===== src/rtl/fetch_stage.sv =====
// rtl/fetch_stage.sv - instruction fetch stage with 2-entry FIFO, branch redirect and halt (optional FETCH_STALL_CNT_EN stall counter)
module fetch_stage #(
    parameter logic [7:0] RESET_PC = 8'h00,
    parameter logic [3:0] HALT_OPC = 4'hF
) (
    input  logic        clk,
    input  logic        reset,
    output logic [7:0]  imem_addr,
    output logic        imem_req,
    input  logic [15:0] imem_rdata,
    input  logic        br_taken,
    input  logic [7:0]  br_target,
    input  logic        id_ready,
    output logic        if_valid,
    output logic [15:0] if_instr,
    output logic [7:0]  if_pc,
`ifdef FETCH_STALL_CNT_EN
    output logic [15:0] stall_cnt,
`endif
    output logic        halted
);

    typedef enum logic {ST_FETCH, ST_HALTED} state_t;

    state_t      state;
    state_t      state_next;
    logic [7:0]  pc;
    logic        inflight;
    logic [7:0]  req_pc;
    logic [15:0] q_instr [2];
    logic [7:0]  q_pc    [2];
    logic [1:0]  count;
    logic        flush;
    logic        pop;
    logic        push;
    logic        halt_hit;
    logic [2:0]  occupancy;

    // A redirect wins over everything else on the same edge.
    assign flush     = br_taken;
    // Outputs are masked while reset is high so the reset cycle itself shows idle values.
    assign if_valid  = (count != 2'd0) && !reset;
    assign if_instr  = if_valid ? q_instr[0] : 16'h0000;
    assign if_pc     = if_valid ? q_pc[0] : 8'h00;
    assign halted    = (state == ST_HALTED) && !reset;
    assign imem_addr = pc;
    assign pop       = if_valid && id_ready && !flush;
    // A word returning after halt was detected is speculative past the halt and is dropped.
    assign push      = inflight && !flush && (state == ST_FETCH);
    assign halt_hit  = push && (imem_rdata[15:12] == HALT_OPC);
    // Slots already committed after this edge: stored entries plus the returning word minus the pop.
    assign occupancy = {1'b0, count} + {2'b00, inflight} - {2'b00, pop};
    assign imem_req  = !reset && (state == ST_FETCH) && !br_taken && (occupancy < 3'd2);

    // Next-state: redirect resumes fetch, a pushed halt opcode stops it.
    always_comb begin
        state_next = state;
        if (br_taken) begin
            state_next = ST_FETCH;
        end else if (halt_hit) begin
            state_next = ST_HALTED;
        end
    end

    // State register.
    always_ff @(posedge clk) begin
        if (reset) begin
            state <= ST_FETCH;
        end else begin
            state <= state_next;
        end
    end

    // PC and outstanding-request tracking; req_pc tags the word returning next cycle.
    always_ff @(posedge clk) begin
        if (reset) begin
            pc       <= RESET_PC;
            inflight <= 1'b0;
            req_pc   <= 8'h00;
        end else if (br_taken) begin
            pc       <= br_target;
            inflight <= 1'b0;
        end else begin
            inflight <= imem_req;
            if (imem_req) begin
                pc     <= pc + 8'd1;
                req_pc <= pc;
            end
        end
    end

    // Two-entry FIFO, entry 0 is the head; simultaneous push/pop keeps the count.
    always_ff @(posedge clk) begin
        if (reset || flush) begin
            count <= 2'd0;
        end else begin
            case ({push, pop})
                2'b10: begin
                    q_instr[count[0]] <= imem_rdata;
                    q_pc[count[0]]    <= req_pc;
                    count             <= count + 2'd1;
                end
                2'b01: begin
                    q_instr[0] <= q_instr[1];
                    q_pc[0]    <= q_pc[1];
                    count      <= count - 2'd1;
                end
                2'b11: begin
                    if (count == 2'd1) begin
                        q_instr[0] <= imem_rdata;
                        q_pc[0]    <= req_pc;
                    end else begin
                        q_instr[0] <= q_instr[1];
                        q_pc[0]    <= q_pc[1];
                        q_instr[1] <= imem_rdata;
                        q_pc[1]    <= req_pc;
                    end
                end
                default: begin
                end
            endcase
        end
    end

`ifdef FETCH_STALL_CNT_EN
    // Saturating count of cycles where decode back-pressured a valid instruction.
    always_ff @(posedge clk) begin
        if (reset) begin
            stall_cnt <= 16'h0000;
        end else if (if_valid && !id_ready && (stall_cnt != 16'hFFFF)) begin
            stall_cnt <= stall_cnt + 16'd1;
        end
    end
`endif

endmodule


===== config.mk =====
export PLATFORM = asap7
export DESIGN_NAME = fetch_stage
export DESIGN_NICKNAME = d
export VERILOG_FILES = /design/src/rtl/fetch_stage.sv
export SDC_FILE = /design/constraint.sdc
export NUM_CORES = 1
export LEC_CHECK = 0
export BUFFER_PORTS_ARGS = -buffer_cell BUFx2_ASAP7_75t_R
export CORE_ASPECT_RATIO = 0.5
export CORE_MARGIN = 2
export CORE_UTILIZATION = 50
export CORNER = TC
export CTS_BUF_LIST = BUFx4_ASAP7_75t_R BUFx8_ASAP7_75t_R
export DETAILED_ROUTE_END_ITERATION = 12
export PLACE_DENSITY = 0.7
export SYNTH_ARGS = -nofsm -noshare
export SYNTH_HDL_FRONTEND = slang
export SYNTH_SLANG_ARGS = --single-unit

===== constraint.sdc =====
# times in ps, capacitances in fF
create_clock -name clk -period 321 [get_ports clk]
set_clock_uncertainty 5 [all_clocks]
set_input_delay 32.1 -clock clk [delete_from_list [all_inputs] [get_ports clk]]
set_output_delay 32.1 -clock clk [all_outputs]
set_load 1 [all_outputs]

==> key figures, run 1 <==
STA
  • Minimum clock period: 306 ps
  • Peak Freq: 3.26 GHz
  • Final Hold Viols: 0
  • Tcrit/Tclk final: 95.4%
  • Slew Limit Fails: 0
  • Worst-margin pin slew: 103 ps
  • RSZ-0062 raised after global routing: no
  • Final Setup Violations: 0
  • Final worst slack: 14.7 ps
  • Setup TNS: 0 ps
  • Slew margin rel.: 67.8%

Yosys
  • Seq/Total Area, Yosys: 40.6%
  • Commonest cells in the netlist: 68 x DFFHQNx1, 51 x INVx1, 47 x NOR2x1
  • Most common cell in the netlist: DFFHQNx1
  • Mean area per synthesized cell: 0.131 um^2
  • Syn Inst Count: 374
  • Synthesized Nets: 402
  • Top cell type's share of synthesized area: 40.6%
  • Synth Flop Type: DFFHQNx1
  • Post-Synthesis Cell Area: 48.9 um^2
  • Async S/R FF share, synth: 0%
  • Number of synthesized register bits: 68
  • Area leader, netlist: DFFHQNx1
  • Distinct cells, synth: 28
  • Synth area leaders: DFFHQNx1 41%, AOI211x1 8.9%, NOR2x1 8.4%
  • Synthesis warning total: 1

Global routing
  • GRT overflow: 0
  • First-pass GRT wire length: 1580 um
  • Vias in the first global route: 3287
  • Largest net degree at the start of global routing: 49
  • Total GRT Usage: 5.99%

Worst hold path
  • Hold Path Sink: q_instr[1][3]$_DFFE_PP_
  • Worst min path class: in -> reg
  • HP Start: imem_rdata[3]
  • Hold Path Cell Cnt: 3

Worst setup path
  • Critical path class: reg -> out
  • Max Fanout on Critical Path: 25
  • CP bufs+invs: 3
  • Cell Chain, Critical Path: BUFx3 > AO21x1 > BUFx5 > NOR2x1 > BUFx2
  • WP data required: 284 ps
  • Reg-to-reg slack, setup: 41 ps
  • Arr. time, crit path: 269 ps
  • End of the worst register-to-register path: req_pc[2]$_SDFFE_PP0P_
  • Critical Path Start Type: flip-flop
  • Critical path capture point type: primary output
  • Slowest CP cell: DFFHQNx1
  • R2R depth: 7
  • Peak per-stage delay on the critical path: 59 ps
  • Critical register-to-register path startpoint: count[0]$_SDFFE_PP0P_
  • Top Family by Delay on Critical Path: buffers and inverters

Floorplanning
  • I/O pin total: 63
  • Initial Util: 52.2%
  • Die Wd: 18.0 um
  • Site Rows: 25
  • Die ar.: 198 um^2
  • Die Y: 11.0 um
  • Core ar.: 93.7 um^2

CTS
  • CTS tree: built
  • Total CTS buffers: 9
  • # clock sinks: 68
  • Worst skew pair latency: 61 ps
  • CTS H-tree lvls: 3
  • Worst-path clk slew: 22 ps
  • CTS root buffer: BUFx4
  • Clock buffer depth: 2

Route
  • TritonRoute pass-1 iters: 3
  • First DRT Iteration DRCs: 90
  • Vias/cell: 6.92
  • Antenna-violating nets left: 0
  • DR DRC count: 0
  • Total wire length: 963 um
  • Average wire per standard cell: 1.91 um
  • Via count: 3486

Placed design
  • Post-Place Setup Slack: 26.2 ps
  • Detail Placement HPWL: 688 um
  • Routability congestion estimate: 0.531
  • Port bufs: 62

Final layout
  • Fin nets: 478
  • Share of cells above drive strength 1: 37.2%
  • Layout Area Growth over Synthesis: 16.0%
  • Fill cells: 493
  • Final core utilization: 60.5%
  • Number of antenna diodes: 0

Power and ir drop
  • Cell Pwr Density: 11100 mW/mm^2
  • Worst vdd ir: 0.00271 V
  • Total power draw: 0.632 mW
  • Static leakage power: 49.6 nW

Run
  • Max-Cap Viols: 0

Run status
  • Status: finished, final reports clean
report_power, final:
part           total [mW]  internal [mW]  switching, mW
Clock               0.163         0.0790         0.0840
Sequential          0.360          0.323         0.0372
Combinational       0.108         0.0586         0.0495
Total               0.632          0.461          0.171
metal layers:
metal,GRT usage [%],share of wire [%],wire [um],vias up
M1,-,-,-,1430
M2,13.2,42,401,1828
M3,11.4,46,445,187
M4,2.78,8.6,83,41
M5,1.77,3.4,33,0
M6,0,0,0,0
M7,0,0,0,-
flip-flops by register name, indices dropped and copies added (netlist names):
name       flops
count          2
req_pc         8
state          1
q_pc          16
q_instr       32
inflight       1
imem_addr      8
timing repair:
action                     CTS  global route
hold buffers                21             0
setup endpoints to repair    1            25
setup buffers                1             0
gates resized for setup      0             3
hold endpoints to repair    36             0
tightest hold or removal path, stage by stage:
cell	delay, ps
BUFx2	15
BUFx2	19
AO21x1	20
area by class of cell:
cell class	instances	area, um^2	area share [%]
clock buffers	13	1.40	2.47
clock inverters	2	0.131	0.231
inverters	52	2.30	4.06
multi-input cells	226	24.5	43.2
flip-flops and latches	68	19.8	35.0
well taps	50	1.46	2.57
repair buffers	93	7.07	12.5
cell usage in the layout (no fill, tap or decap):
master    instances
BUFx3             7
XOR2x2            1
AND2x2            4
BUFx4            12
AO21x1           33
OA211x2          33
OAI21x1           3
BUFx2            83
INVx3             2
OR3x1             3
INVx1            51
INVx2             1
AND4x1            4
OA21x2           19
OR2x2             1
AO22x1            2
AND3x1            2
NOR2x2            1
AOI22x1           1
OR4x1             3
AO32x1            5
AOI21x1          20
XNOR2x2           1
BUFx6f            2
NAND2x1          17
AOI211x1         25
NOR2x1           47
BUFx5             1
BUFx8             1
AND5x1            1
DFFHQNx1         68
through the flow:
step           hold slack [ps]  cell area (um^2)  instances
2_1_floorplan             33.1              48.9        374
3_3_place_gp              49.9              53.5        467
3_5_place_dp              50.2              53.5        467
4_1_cts                   2.53              56.7        504
5_1_grt                   1.86              56.7        504
6_report                  3.96              56.7        504
logic make-up (layout without fill, tap and decap cells):
| family | count (synthesis) | after routing | share of synthesized area, % |
|---|---|---|---|
| buffers and inverters | 80 | 160 | 9.31 |
| DFF | 68 | 68 | 40.6 |
| xor gates and xnor gates | 2 | 2 | 0.656 |
| and+or+nand+nor | 83 | 83 | 15.2 |
| AOI/OAI and AO/OA | 141 | 141 | 34.2 |
worst max-delay path by stage:
stage	from	to	slack (ps)	cells after the start
finish	count[1]$_SDFFE_PP0P_	if_instr[12]	15	5
global route	count[1]$_SDFFE_PP0P_	if_instr[12]	2	5
CTS	count[1]$_SDFFE_PP0P_	if_instr[5]	3	5
detailed placement	reset	q_instr[0][11]$_DFFE_PP_	26	7
global placement	reset	q_instr[0][5]$_DFFE_PP_	31	7
floorplan	count[0]$_SDFFE_PP0P_	q_pc[1][0]$_DFFE_PP_	61	6
Note: power is estimated with default switching activity, not from simulation.
==> run 2: changes to the inputs <==
Settings changed: CORE_MARGIN 2 to unset.
==> key figures, run 2 (same netlist as run 1, synthesis figures left out) <==
Floorplanning
  • Die Y: 8.99 um
  • Site Rows: 25
  • I/O pin total: 63
  • Initial Util: 52.0%
  • Core ar.: 94.0 um^2
  • Die ar.: 144 um^2
  • Die Wd: 16.0 um

STA
  • Setup TNS: 0 ps
  • Minimum clock period: 311 ps
  • Final Setup Violations: 0
  • Slew Limit Fails: 0
  • Peak Freq: 3.21 GHz
  • Worst-margin pin slew: 118 ps
  • Slew margin rel.: 63.2%
  • Final Hold Viols: 0
  • Tcrit/Tclk final: 97.0%
  • RSZ-0062 raised after global routing: no

CTS
  • CTS tree: built
  • CTS root buffer: BUFx4
  • # clock sinks: 68
  • Total CTS buffers: 9
  • Worst skew pair latency: 62 ps
  • CTS H-tree lvls: 3
  • Worst-path clk slew: 23 ps
  • Clock buffer depth: 2

Worst setup path
  • Critical path class: reg -> out
  • Max Fanout on Critical Path: 25
  • Critical Path Start Type: flip-flop
  • WP data required: 284 ps
  • Reg-to-reg slack, setup: 32 ps
  • Critical path startpoint: count[0]$_SDFFE_PP0P_
  • End of the worst register-to-register path: q_instr[0][0]$_DFFE_PP_
  • Critical register-to-register path startpoint: count[1]$_SDFFE_PP0P_
  • Arr. time, crit path: 274 ps
  • Critical path capture point type: primary output
  • Critical path endpoint: if_pc[4]
  • R2R depth: 7

Global routing
  • Global route hottest layer: M2
  • Grt M3 use: 15.4%
  • Total GRT Usage: 8.16%
  • Largest net degree at the start of global routing: 49
  • First-pass GRT wire length: 1530 um
  • M4 GRT Util: 3.33%
  • GRT overflow: 0
  • Grt M2 use: 18.1%
  • Vias in the first global route: 3467

Placed design
  • Placed Area: 53.7 um^2
  • Routability congestion estimate: 0.542
  • Port bufs: 62
  • Detail Placement HPWL: 641 um

Final layout
  • Biggest register: q_instr
  • Layout Area Growth over Synthesis: 16.9%
  • Cell area after layout: 57.1 um^2
  • Commonest non-fill, non-tap cell in the layout: BUFx2
  • Max reg flops: 32
  • Largest regs: q_instr (32), q_pc (16)
  • Share of cells above drive strength 1: 37.6%
  • Commonest non-fill, non-tap cells in the layout: 84 x BUFx2, 68 x DFFHQNx1, 51 x INVx1
  • Fin nets: 481
  • Number of antenna diodes: 0

Route
  • Antenna-violating nets left: 0
  • DR DRC count: 0
  • Vias/cell: 6.98
  • Total wire length: 906 um
  • Via count: 3537
  • Average wire per standard cell: 1.79 um
  • TritonRoute pass-1 iters: 4
  • First DRT Iteration DRCs: 128

Power and ir drop
  • Cell Pwr Density: 11300 mW/mm^2
  • Static leakage power: 50.3 nW
  • Worst vdd ir: 0.00317 V

Run
  • Max-Cap Viols: 0

Worst hold path
  • Worst min path class: in -> reg

Run status
  • Status: finished, final reports clean
run 2: repair_timing:
action / in CTS / in global routing
endpoints found under the setup margin: 1 / 5
setup buffers: 1 / 0
hold buffers: 22 / 0
endpoints found under the hold margin: 36 / 0
gates resized for setup: 0 / 1
run 2: worst min-delay path by stage:
stage	start	depth (start not counted)	endpoint
after floorplan	br_target[6]	2	imem_addr[6]$_SDFFE_PP0P_
after global placement	q_instr[0][10]$_DFFE_PP_	1	q_instr[0][10]$_DFFE_PP_
after detailed placement	q_instr[0][10]$_DFFE_PP_	1	q_instr[0][10]$_DFFE_PP_
after CTS	imem_rdata[10]	3	q_instr[1][10]$_DFFE_PP_
after global routing	br_target[2]	3	imem_addr[2]$_SDFFE_PP0P_
final	imem_rdata[10]	3	q_instr[1][10]$_DFFE_PP_
run 2: per-stage QoR:
step                setup slack, ps  hold slack [ps]  util (%)  cells  total power [mW]
global route                   2.46            0.720      60.7    507             0.666
global placement               43.6             49.9      57.1    469             0.472
finish                         9.52             3.12      60.7    507             0.647
detailed placement             39.4             50.3      57.1    469             0.474
floorplan                      60.9             33.1         -    374             0.451
CTS                            13.1             2.23      60.7    507             0.649
run 2: cell type report:
| class | instances | area, um^2 |
|---|---|---|
| fillers | 489 | 36.9 |
| multi-input cells | 226 | 24.5 |
| flip-flops and latches | 68 | 19.8 |
| repair buffers | 96 | 7.30 |
| inverters | 52 | 2.30 |
| clock buffers | 14 | 1.65 |
| well taps | 50 | 1.46 |
| clock inverters | 1 | 0.0729 |
run 2: power breakdown:
| group | switching, mW | total [mW] | internal (mW) |
|---|---|---|---|
| Combinational | 0.0498 | 0.109 | 0.0588 |
| Clock | 0.0842 | 0.178 | 0.0934 |
| Sequential | 0.0373 | 0.361 | 0.323 |
run 2: metal layers:
metal	routed length (um)	vias up
M1	-	1436
M2	386	1876
M3	411	184
M4	73	41
M5	34	0
M6	0	0
M7	0	-
run 2: worst max-delay path, stage by stage (launching register included):
cell      delay (ps)
DFFHQNx1          74
AO21x1            28
BUFx4             45
NOR2x1            21
BUFx2             24
